## config.mk

```make
export PLATFORM = asap7
export DESIGN_NAME = jedro_1_decoder
export DESIGN_NICKNAME = d
export VERILOG_FILES = /design/src/rtl/jedro_1_decoder.sv
export SDC_FILE = /design/constraint.sdc
export NUM_CORES = 1
export LEC_CHECK = 0
export BUFFER_PORTS_ARGS = -buffer_cell BUFx2_ASAP7_75t_R
export CAP_MARGIN = 20
export CORE_MARGIN = 1
export CORE_UTILIZATION = 39
export CORNER = TC
export CTS_BUF_LIST = BUFx4_ASAP7_75t_R BUFx8_ASAP7_75t_R
export DETAILED_ROUTE_END_ITERATION = 12
export PLACE_DENSITY_LB_ADDON = 0.1
export SYNTH_ARGS = -nofsm -noshare
export SYNTH_HDL_FRONTEND = slang
export SYNTH_SLANG_ARGS = --single-unit
```

## constraint.sdc

```tcl
# times in ps, capacitances in fF
create_clock -name clk_i -period 400 [get_ports clk_i]
set_input_delay 120 -clock clk_i [delete_from_list [all_inputs] [get_ports clk_i]]
set_output_delay 120 -clock clk_i [all_outputs]
set_load 2 [all_outputs]
```

## src/rtl/jedro_1_decoder.sv

```systemverilog
// ---------------------------------------------------------------------------
// jedro_1_decoder
//   Decode stage that feeds jedro_1_alu. It takes RV32I instructions over a
//   valid/ready handshake, decodes OP, OP-IMM and LUI, reads operands from the
//   register file (or forwards them from the ALU result register) and loads
//   the ALU-stage registers. If an instruction reads the register written by
//   the instruction issued just before it, the decoder stalls for one cycle.
//   An illegal encoding sets a sticky flag and halts the decoder until reset.
//
// Ports
//   clk_i            clock
//   rstn_i           synchronous active-low reset
//   instr_i          instruction word
//   instr_valid_i    instr_i is valid
//   instr_ready_o    instruction is accepted this cycle (combinational)
//   rf_rs1_addr_o    regfile read address 1 (instr_i[19:15])
//   rf_rs2_addr_o    regfile read address 2 (instr_i[24:20])
//   rf_rs1_data_i    regfile read data 1 (asynchronous read)
//   rf_rs2_data_i    regfile read data 2
//   alu_res_i        ALU result register (forwarding source)
//   alu_dest_addr_i  ALU destination register
//   alu_wb_i         ALU write-back enable
//   alu_sel_ro       registered ALU select {b3, funct3}
//   op_a_ro          registered operand A
//   op_b_ro          registered operand B
//   dest_addr_ro     registered destination register
//   wb_ro            registered write-back enable
//   illegal_instr_ro sticky illegal-instruction flag
// ---------------------------------------------------------------------------
module jedro_1_decoder #(
    parameter int DATA_WIDTH     = 32,
    parameter int REG_ADDR_WIDTH = 5,
    parameter int ALU_OP_WIDTH   = 4
) (
    input  logic                      clk_i,
    input  logic                      rstn_i,
    input  logic [DATA_WIDTH-1:0]     instr_i,
    input  logic                      instr_valid_i,
    output logic                      instr_ready_o,
    output logic [REG_ADDR_WIDTH-1:0] rf_rs1_addr_o,
    output logic [REG_ADDR_WIDTH-1:0] rf_rs2_addr_o,
    input  logic [DATA_WIDTH-1:0]     rf_rs1_data_i,
    input  logic [DATA_WIDTH-1:0]     rf_rs2_data_i,
    input  logic [DATA_WIDTH-1:0]     alu_res_i,
    input  logic [REG_ADDR_WIDTH-1:0] alu_dest_addr_i,
    input  logic                      alu_wb_i,
    output logic [ALU_OP_WIDTH-1:0]   alu_sel_ro,
    output logic [DATA_WIDTH-1:0]     op_a_ro,
    output logic [DATA_WIDTH-1:0]     op_b_ro,
    output logic [REG_ADDR_WIDTH-1:0] dest_addr_ro,
    output logic                      wb_ro,
    output logic                      illegal_instr_ro
);

    localparam logic [6:0] OPC_OP     = 7'b0110011;
    localparam logic [6:0] OPC_OP_IMM = 7'b0010011;
    localparam logic [6:0] OPC_LUI    = 7'b0110111;

    localparam logic [0:0] ST_RUN  = 1'b0;
    localparam logic [0:0] ST_HALT = 1'b1;

    // x0 reads as zero; otherwise the ALU result register wins over the
    // register file because the regfile has not been written with it yet.
    function automatic logic [DATA_WIDTH-1:0] read_operand(
        input logic [REG_ADDR_WIDTH-1:0] rs,
        input logic [DATA_WIDTH-1:0]     rf_data,
        input logic [DATA_WIDTH-1:0]     fwd_data,
        input logic [REG_ADDR_WIDTH-1:0] fwd_addr,
        input logic                      fwd_en
    );
        if (rs == '0)
            return '0;
        else if (fwd_en && (rs == fwd_addr))
            return fwd_data;
        else
            return rf_data;
    endfunction

    logic [0:0]                state_q;
    logic [6:0]                opcode;
    logic [2:0]                funct3;
    logic [6:0]                funct7;
    logic [REG_ADDR_WIDTH-1:0] rs1;
    logic [REG_ADDR_WIDTH-1:0] rs2;
    logic [REG_ADDR_WIDTH-1:0] rd;

    assign opcode = instr_i[6:0];
    assign rd     = instr_i[11:7];
    assign funct3 = instr_i[14:12];
    assign rs1    = instr_i[19:15];
    assign rs2    = instr_i[24:20];
    assign funct7 = instr_i[31:25];

    assign rf_rs1_addr_o = rs1;
    assign rf_rs2_addr_o = rs2;

    logic signed [DATA_WIDTH-1:0] imm_i_sext;
    logic        [DATA_WIDTH-1:0] imm_u;
    logic        [DATA_WIDTH-1:0] rs1_val;
    logic        [DATA_WIDTH-1:0] rs2_val;

    assign imm_i_sext = {{(DATA_WIDTH-12){instr_i[31]}}, instr_i[31:20]};
    assign imm_u      = {instr_i[31:12], 12'b0};
    assign rs1_val    = read_operand(rs1, rf_rs1_data_i, alu_res_i, alu_dest_addr_i, alu_wb_i);
    assign rs2_val    = read_operand(rs2, rf_rs2_data_i, alu_res_i, alu_dest_addr_i, alu_wb_i);

    logic                    legal;
    logic                    use_rs1;
    logic                    use_rs2;
    logic [ALU_OP_WIDTH-1:0] sel_d;
    logic [DATA_WIDTH-1:0]   op_a_d;
    logic [DATA_WIDTH-1:0]   op_b_d;

    always_comb begin
        legal   = 1'b0;
        use_rs1 = 1'b0;
        use_rs2 = 1'b0;
        sel_d   = '0;
        op_a_d  = rs1_val;
        op_b_d  = rs2_val;
        case (opcode)
            OPC_OP: begin
                use_rs1 = 1'b1;
                use_rs2 = 1'b1;
                sel_d   = {instr_i[30], funct3};
                // funct7 0x20 only selects SUB and SRA
                legal   = (funct7 == 7'h00) ||
                          ((funct7 == 7'h20) && ((funct3 == 3'b000) || (funct3 == 3'b101)));
            end
            OPC_OP_IMM: begin
                use_rs1 = 1'b1;
                op_b_d  = imm_i_sext;
                // only SRAI uses bit 30; ADDI etc. carry it as immediate data
                sel_d   = {(funct3 == 3'b101) && instr_i[30], funct3};
                case (funct3)
                    3'b001:  legal = (funct7 == 7'h00);
                    3'b101:  legal = (funct7 == 7'h00) || (funct7 == 7'h20);
                    default: legal = 1'b1;
                endcase
            end
            OPC_LUI: begin
                legal  = 1'b1;
                op_a_d = '0;
                op_b_d = imm_u;
            end
            default: ;
        endcase
    end

    // The previous instruction is still in our output registers, so its
    // result is not visible on the ALU forward path until the next cycle.
    logic hazard;
    logic accept;

    assign hazard = wb_ro && (
                    (use_rs1 && (rs1 != '0) && (rs1 == dest_addr_ro)) ||
                    (use_rs2 && (rs2 != '0) && (rs2 == dest_addr_ro)));

    assign instr_ready_o = (state_q == ST_RUN) && !hazard;
    assign accept        = instr_valid_i && instr_ready_o;

    always_ff @(posedge clk_i) begin
        if (!rstn_i) begin
            state_q          <= ST_RUN;
            alu_sel_ro       <= '0;
            op_a_ro          <= '0;
            op_b_ro          <= '0;
            dest_addr_ro     <= '0;
            wb_ro            <= 1'b0;
            illegal_instr_ro <= 1'b0;
        end else begin
            if (accept && legal) begin
                alu_sel_ro   <= sel_d;
                op_a_ro      <= op_a_d;
                op_b_ro      <= op_b_d;
                dest_addr_ro <= rd;
                wb_ro        <= (rd != '0);
            end else begin
                alu_sel_ro   <= '0;
                op_a_ro      <= '0;
                op_b_ro      <= '0;
                dest_addr_ro <= '0;
                wb_ro        <= 1'b0;
            end
            if (accept && !legal) begin
                illegal_instr_ro <= 1'b1;
                state_q          <= ST_HALT;
            end
        end
    end

endmodule

```

==> impl_metrics.ini, run 1 <==
[cells_and_area]
finalNetCount = 897
synthToLayoutAreaGrowth_pct = 31.3
final_layout_size_suffix_gt1_share_pct = 55.7
stdcell_area_sq_um = 84.8
antenna-diode-count = 0

[global_route]
gr-total-overflow = 0
grt_max_degree = 33
grtUsageTotal_pct = 10.3
grt_pass1_wl_microns = 2890
grt_pass1_vias = 5633

[synthesis]
synth_cell_types = 31
synth-seq-area-share_pct = 33.9
netlist_area_sq_um = 64.6
synth_nets = 686
yosys-top-cells-area = DFFHQNx1 (34%), OA21x2 (11%), AND3x1 (9.6%)
synth-seq-cells = 75
synth_ff_type = DFFHQNx1
synth.most_common_cell = INVx1
synthCells = 549
yosysTopAreaCell = DFFHQNx1
synth.top_cell.area_share_pct = 33.9
yosys-top-cells-count = INVx1 (83), DFFHQNx1 (75), AND3x1 (71), OA21x2 (69), AO21x1 (51)
async_reset_ff_share_pct = 0
ys.warnings.count = 1
synth.avg_cell_area_sq_um = 0.118

[pwr]
peakVddDrop_v = 0.00153
power_density_nw_per_um2 = 5590
p_leak_nw = 82.3
power_w = 0.000474

[setup_path]
critPathMaxFanout = 3
rrSetupSlack_ps = 101
endpoint_kind = primary output
r2r_end = op_b_ro[16]
path_class = input pin to primary output
required_ps = 280
crit_end = instr_ready_o
rr_worst_depth = 6
cp-start-kind = input pin
reg2reg_from = dest_addr_ro[4]
startpoint = instr_i[22]
arrival_ps = 286

[placed_design]
place_congestion = 0.595
port_buffers = 222
place_area_sq_um = 82.3
dp_hpwl_microns = 1550
pre_cts_ws_ps = -8.43

[clock_network]
clk_root_buffer_cell = BUFx4
cts-htree-levels = 3
clk_pin_slew_ps = 23
insertion_delay_ps = 63
max-clock-path-buffers = 2
cts_buffers = 9
cts_tree = done
cts.sinks = 75

[sta]
fin_ws_ps = -6.05
layout_min_cycle_time_ps = 406
fin_skew_ps = 4.15
fmax_mhz = 2460
final-setup-viol-count = 1
relSlewSlack_pct = 63.9
worst_slew_pin_slew_ps = 116
maxSlewViolCount = 0
rsz0062_at_grt = yes
finalHoldViolCount = 0
timing.final.crit_share_pct = 102

[routing]
drc = 0
drt-vias-per-instance = 6.80
drt-total-wl_microns = 1930
ant_nets = 0
drt_iter0_drc = 134
drt_first_pass_iters = 3
post_drt_wl_per_cell_microns = 2.25
via_count = 5842

[status]
outcome = finished with violations
violations = negative setup slack

[floorplanning]
rows = 47
pin_count = 223
core_area_sq_um = 162
die_width_microns = 14.9
initial_utilization_pct = 39.8
die_y_microns = 14.9
die-area_sq_um = 221

[worst_hold_path]
hp-class = input pin to register

[flow_run]
maxCapViolations = 0
## cells in the final DEF, fill, tap and decap left out, types with 2 or more instances in the layout
master,n
BUFx2,216
INVx1,83
DFFHQNx1,75
AND3x1,71
OA21x2,69
AO21x1,51
AND4x1,35
OA211x2,35
BUFx3,30
AND2x2,16
XOR2x2,15
BUFx4,10
XNOR2x2,8
BUFx6f,8
AND4x2,4
AND3x2,4
OR5x1,3
NAND2x1,3
NOR2x1,2
OR4x1,2
AOI21x1,2
AND5x1,2
OAI21x1,2
NAND3x1,2
INVx3,2
BUFx8,2
BUFx12f,2
## worst min-delay path by stage
stage / endpoint / from / cells past startpoint
floorplan: state_q / state_q / 2
global placement: state_q / state_q / 2
detailed placement: state_q / state_q / 2
CTS: dest_addr_ro[0] / instr_i[7] / 2
global route: dest_addr_ro[2] / instr_i[9] / 2
finish: dest_addr_ro[2] / instr_i[9] / 2
## through the flow
| step | hold slack, ps | utilization (%) | setup TNS [ps] | std cells |
|---|---|---|---|---|
| 6_report | 71.1 | 52.2 | -6.05 | 859 |
| 5_1_grt | 66.1 | 52.2 | -7.87 | 859 |
| 4_1_cts | 68.7 | 51.7 | 0 | 858 |
| 3_5_place_dp | 78.9 | 50.7 | -8.43 | 841 |
| 3_3_place_gp | 78.9 | 50.7 | -7.73 | 841 |
| 2_1_floorplan | 84.5 | - | 0 | 549 |
## worst max-delay path, cell delays in order
cell and delay (ps):
BUFx12f 13, OR5x1 52, AND5x2 36, AOI22x1 19
OA21x2 27, BUFx3 18
## routing by layer
layer  track usage [%]  vias up  routed length, microns  share of wire [%]
M7                   0        -                       0                  0
M6                   0        0                       0                  0
M5                5.58        0                     145                7.5
M4                3.65      134                     188                9.7
M3                18.4      424                     827                 43
M2                23.2     2975                     772                 40
M1                   -     2309                       -                  -
## sequential cells by signal, indices dropped and copies added (netlist names)
name / cells
op_b_ro: 32
wb_ro: 1
op_a_ro: 32
state_q: 1
dest_addr_ro: 5
alu_sel_ro: 4
## cells by family (layout without fill, tap and decap cells)
group | count (synthesis) | count (layout) | share of synthesized area, %
buf+inv | 140 | 356 | 12.8
flops | 75 | 75 | 33.9
compound gates | 162 | 162 | 25.6
xor+xnor | 24 | 24 | 5.98
simple gates | 148 | 148 | 21.8
## power by group
part           total, W  internal (W)  leakage (nW)  switching [W]
registers      0.000222      0.000221          16.4    0.000000500
clock network  0.000144     0.0000652          1.98      0.0000785
logic          0.000109     0.0000571          63.9      0.0000516
## cell type report
type                       count  area, sq um
clock buffer                  12         1.37
multi-input combinational    334         34.6
inverter                      83         3.63
clock inverter                 4        0.292
sequential                    75         21.9
tap                           94         2.74
fill                         936         77.6
timing repair buffer         257         20.3
## repair_timing
action,4_1_cts,5_1_grt
setup endpoints to repair,1,1
gates resized for setup,2,13
hold buffers,0,0
pin swaps,7,6
setup buffers,1,1
(Power assumes the default switching activity.)
==> run 2, diff against run 1 <==
==> constraint.sdc (replaced) <==
# times in ps, capacitances in fF
create_clock -name clk_i -period 438 [get_ports clk_i]
set_input_delay 131.4 -clock clk_i [delete_from_list [all_inputs] [get_ports clk_i]]
set_output_delay 131.4 -clock clk_i [all_outputs]
set_load 2 [all_outputs]
==> run 2 against run 1 <==
  * The flow now finishes without violations
  * Combinational power decreased by 13%
  * Clock skew increased by 0.12 ps
  * Non-clock buffer count down 13
  * Register-to-register slack improved by 27 ps
  * Total power shrank 9.4%
  * Largest cell class unchanged
  * Highest routed layer unchanged
  * Count of clock-buffer cells in the layout is the same
==> impl_metrics.ini, run 2 (synthesis results as in run 1) <==
[status]
outcome = completed

[setup_path]
cpMaxStageDelayCell = OR5x1
max_stage_delay_ps = 51
cpMostUsedCell = BUFx2
crit_family = simple AND/OR/NAND/NOR gates
critPathMaxFanout = 4
crit_chain = BUFx2 -> OR5x1 -> AND5x1 -> AOI22x1 -> OA21x2 -> BUFx2
path_class = input pin to primary output
crit_buf_inv = 2
required_ps = 307
arrival_ps = 301
rrSetupSlack_ps = 128
cp-start-kind = input pin
endpoint_kind = primary output

[sta]
worst_slew_pin_slew_ps = 121
relSlewSlack_pct = 62.2
rsz0062_at_grt = no
finalHoldViolCount = 0
fin_ws_ps = 5.87
tns_ps = 0
fmax_mhz = 2310
fin_skew_ps = 4.27
maxSlewViolCount = 0
final-setup-viol-count = 0
timing.final.crit_share_pct = 98.7
layout_min_cycle_time_ps = 432

[routing]
post_drt_wl_per_cell_microns = 2.30
drc = 0
drt-vias-per-instance = 6.87
via_count = 5812
wl_m3_microns = 832
ant_nets = 0
drt-total-wl_microns = 1940
drt_iter0_drc = 121
drt_first_pass_iters = 4
route.m4.wl_microns = 196
wl_m2_microns = 769

[clock_network]
ctsResizeCount = 0
cts_tree = done
cts_setup_buffers = 0
clk_pin_slew_ps = 25
postCtsHoldBufs = 0
cts_buffers = 9
insertion_delay_ps = 64
cts-htree-levels = 3
clk_root_buffer_cell = BUFx4
max-clock-path-buffers = 2
cts.sinks = 75

[floorplanning]
pin_count = 223
core_area_sq_um = 162
die_y_microns = 14.9
initial_utilization_pct = 39.8
die_width_microns = 14.9
rows = 47
die-area_sq_um = 221

[flow_run]
maxCapViolations = 0

[pwr]
power_density_nw_per_um2 = 5200
peakVddDrop_v = 0.00127
power_w = 0.000430
p_leak_nw = 78.9

[global_route]
grt_pass1_vias = 5533
grtUsageTotal_pct = 10.5
grt_max_degree = 33
grt_pass1_wl_microns = 2910
gr-total-overflow = 0

[placed_design]
dp_hpwl_microns = 1550
numPlacedInstances = 830
port_buffers = 222
place_congestion = 0.589
pre_cts_ws_ps = 6.68

[cells_and_area]
mostFrequentLayoutCells = BUFx2 (222), INVx1 (83), DFFHQNx1 (75), AND3x1 (71), OA21x2 (69)
reg_top3 = op_a_ro: 32 flops, op_b_ro: 32 flops, dest_addr_ro: 5 flops
utilization_pct = 50.9
final_layout_size_suffix_gt1_share_pct = 54.8
synthToLayoutAreaGrowth_pct = 28.1
finalNetCount = 884
final_cells = 846
final_common_cell = BUFx2
antenna-diode-count = 0

[worst_hold_path]
hp-class = register to register
-- run 2: final timing paths --
path	from	endpoint	depth (start not counted)
setup / recovery	instr_i[24]	instr_ready_o	6
hold / removal	state_q	state_q	2
setup reg to reg	dest_addr_ro[4]	op_b_ro[20]	6
hold reg to reg	state_q	state_q	2
-- run 2: report_power, final --
part	switching (W)	internal, W
clock	0.0000729	0.0000596
sequential	0.000000412	0.000202
combinational	0.0000464	0.0000483
-- run 2: layout make-up --
type / count / area, sq um
fill: 956 / 79.7
multi-input combinational: 334 / 34.4
sequential: 75 / 21.9
timing repair buffer: 244 / 18.4
inverter: 83 / 3.63
tap: 94 / 2.74
clock buffer: 12 / 1.37
clock inverter: 4 / 0.292
-- run 2: worst reg2reg max path: cells and delay by family, from the launching register on --
kind | cells | stage delay [ps]
xor gates and xnor gates | 1 | 41
buffers and inverters | 1 | 43
AOI/OAI and AO/OA | 3 | 113
and+or+nand+nor | 1 | 42
DFF | 1 | 68
-- run 2: through the flow --
| stage | hold WS (ps) | cell area [sq um] |
|---|---|---|
| 2_1_floorplan | 84.5 | 64.6 |
| 3_3_place_gp | 78.8 | 80.9 |
| 3_5_place_dp | 78.1 | 81.1 |
| 4_1_cts | 79.2 | 82.7 |
| 5_1_grt | 77.9 | 82.7 |
| 6_report | 79.6 | 82.7 |
-- run 2: metal layers --
layer	up-vias	share of wire (%)	GRT usage, %
M1	2284	-	-
M2	2907	40	23.7
M3	484	43	18.7
M4	137	10	3.70
M5	0	7.4	5.39
M6	0	0	0
M7	-	0	0
==> run 3, diff against run 2 <==
--- a/config.mk
+++ b/config.mk
@@ -12,7 +12,9 @@
 export CORNER = TC
 export CTS_BUF_LIST = BUFx4_ASAP7_75t_R BUFx8_ASAP7_75t_R
 export DETAILED_ROUTE_END_ITERATION = 12
+export MAX_ROUTING_LAYER = M5
 export PLACE_DENSITY_LB_ADDON = 0.1
+export REMOVE_ABC_BUFFERS = 1
 export SYNTH_ARGS = -nofsm -noshare
 export SYNTH_HDL_FRONTEND = slang
 export SYNTH_SLANG_ARGS = --single-unit
==> run 3 against run 2 <==
  * Via count grew 2.5%
  * Cell area grew 0.62%
  * Fmax rose by 0.19%
  * First-iteration DRC count grew 20%
  * Clock skew down 0.72 ps
  * Combinational power increased by 2%
  * Sequential power about the same
  * Sequential share of layout area shrank 0.16 points
  * Total power is 1.9% higher
  * Setup slack improved by 0.82 ps
  * Critical endpoint unchanged
  * Largest power group unchanged
  * Highest routed layer unchanged
==> impl_metrics.ini, run 3 (synthesis results as in run 1) <==
[routing]
post_drt_wl_per_cell_microns = 2.35
drt_iter0_drc = 145
drt-vias-per-instance = 7.00
via_count = 5958
drt_first_pass_iters = 4
drt-total-wl_microns = 2000
ant_nets = 0
drc = 0

[clock_network]
cts_buffers = 9
cts_tree = done
cts-htree-levels = 3
clk_pin_slew_ps = 24
cts.sinks = 75
max-clock-path-buffers = 2
clk_root_buffer_cell = BUFx4
insertion_delay_ps = 64
cts_setup_buffers = 0

[pwr]
peakVddDrop_v = 0.00154
switchingPower_w = 0.000123
p_leak_nw = 79.7
sw_frac_of_total_pct = 28.1
p_int_w = 0.000315
power_density_nw_per_um2 = 5260
power.share.clock_pct = 31.7
power_w = 0.000438
seqPwrFrac_pct = 46.2
comb_power_share_pct = 22.1

[sta]
fin_ws_ps = 6.69
timing.final.crit_share_pct = 98.5
maxSlewViolCount = 0
final-setup-viol-count = 0
relSlewSlack_pct = 59.8
finalHoldViolCount = 0
whs_ps = 81.0
rsz0062_at_grt = no
layout_min_cycle_time_ps = 431
fin_skew_ps = 3.55
tns_ps = 0
worst_slew_pin_slew_ps = 129
fmax_mhz = 2320

[cells_and_area]
mostFrequentLayoutCells = BUFx2 (222), INVx1 (83), DFFHQNx1 (75), AND3x1 (71), OA21x2 (69)
final_layout_size_suffix_gt1_share_pct = 55.1
final_common_cell = BUFx2
antenna-diode-count = 0
synthToLayoutAreaGrowth_pct = 28.9
multi_input_area_sq_um = 34.4
reg_top3 = op_a_ro: 32 flops, op_b_ro: 32 flops, dest_addr_ro: 5 flops
fillCellCount = 920
finalNetCount = 889
seq_area_sq_um = 21.9

[floorplanning]
die_width_microns = 14.9
pin_count = 223
die_y_microns = 14.9
rows = 47
die-area_sq_um = 221
core_area_sq_um = 162
initial_utilization_pct = 39.8

[setup_path]
arrival_ps = 300
rr_worst_depth = 6
r2r_end = op_b_ro[9]
reg2reg_from = dest_addr_ro[1]
crit_end = instr_ready_o
cp-start-kind = input pin
path_class = input pin to primary output
endpoint_kind = primary output
rrSetupSlack_ps = 131
startpoint = instr_i[21]
required_ps = 307
critPathMaxFanout = 6

[global_route]
grt_max_degree = 39
grt_pass1_wl_microns = 3000
grtUsageTotal_pct = 14.1
gr-total-overflow = 0
grt_pass1_vias = 5639

[flow_run]
maxCapViolations = 0

[placed_design]
place_congestion = 0.646
pre_cts_ws_ps = 2.50
port_buffers = 222
dp_hpwl_microns = 1530

[worst_hold_path]
hp-class = input pin to register

[status]
outcome = completed
## run 3: changes by cell type in the layout (fill, tap and decap cells not counted), sizes merged
cell / delta
BUF: +6
INV: -1
## run 3: worst min-delay path by stage
stage	start	to	slack, ps	cells past startpoint
floorplan	state_q	state_q	85	2
global placement	state_q	state_q	80	2
detailed placement	state_q	state_q	82	2
CTS	instr_i[10]	dest_addr_ro[3]	78	2
global route	instr_i[7]	dest_addr_ro[0]	76	2
finish	instr_i[10]	dest_addr_ro[3]	81	2
## run 3: cell type report
| cell class | instances | share of cell area, % |
|---|---|---|
| inverters | 83 | 4.36 |
| flip-flops and latches | 75 | 26.3 |
| well taps | 94 | 3.29 |
| repair buffers | 249 | 22.6 |
| clock inverters | 3 | 0.315 |
| multi-input cells | 334 | 41.4 |
| clock buffers | 13 | 1.77 |
## run 3: power groups by stage
| stage | logic [W] | registers (W) | clock network [W] |
|---|---|---|---|
| floorplan | 0.0000502 | 0.000211 | 0 |
| global placement | 0.0000958 | 0.000211 | 0 |
| detailed placement | 0.0000964 | 0.000211 | 0 |
| CTS | 0.0000966 | 0.000202 | 0.000140 |
| global route | 0.000101 | 0.000202 | 0.000146 |
| finish | 0.0000968 | 0.000202 | 0.000139 |
## run 3: metrics by stage
| stage | utilization, % | cell area [sq um] | std cells |
|---|---|---|---|
| 2_1_floorplan | - | 59.9 | 492 |
| 3_3_place_gp | 50.2 | 81.5 | 835 |
| 3_5_place_dp | 50.2 | 81.5 | 835 |
| 4_1_cts | 51.3 | 83.2 | 851 |
| 5_1_grt | 51.3 | 83.2 | 851 |
| 6_report | 51.3 | 83.2 | 851 |
## run 3: routing by layer
layer	routed length, microns	share of wire, %	global-route usage [%]	vias to the layer above
M4	223	11	3.75	135
M7	0	0	-	-
M6	0	0	-	0
M5	137	6.9	5.36	0
M3	859	43	19.7	504
M2	779	39	24.5	3026
M1	-	-	-	2293
## run 3: timing repair
item,CTS,global route
hold buffers,0,0
endpoints found under the setup margin,0,1
resized for setup,0,0
## run 3: worst max-delay path, cell delays in order
cell and delay, ps:
BUFx2 22, XOR2x2 36, AND5x1 44, AOI22x1 17, OA21x2 26, BUFx2 21
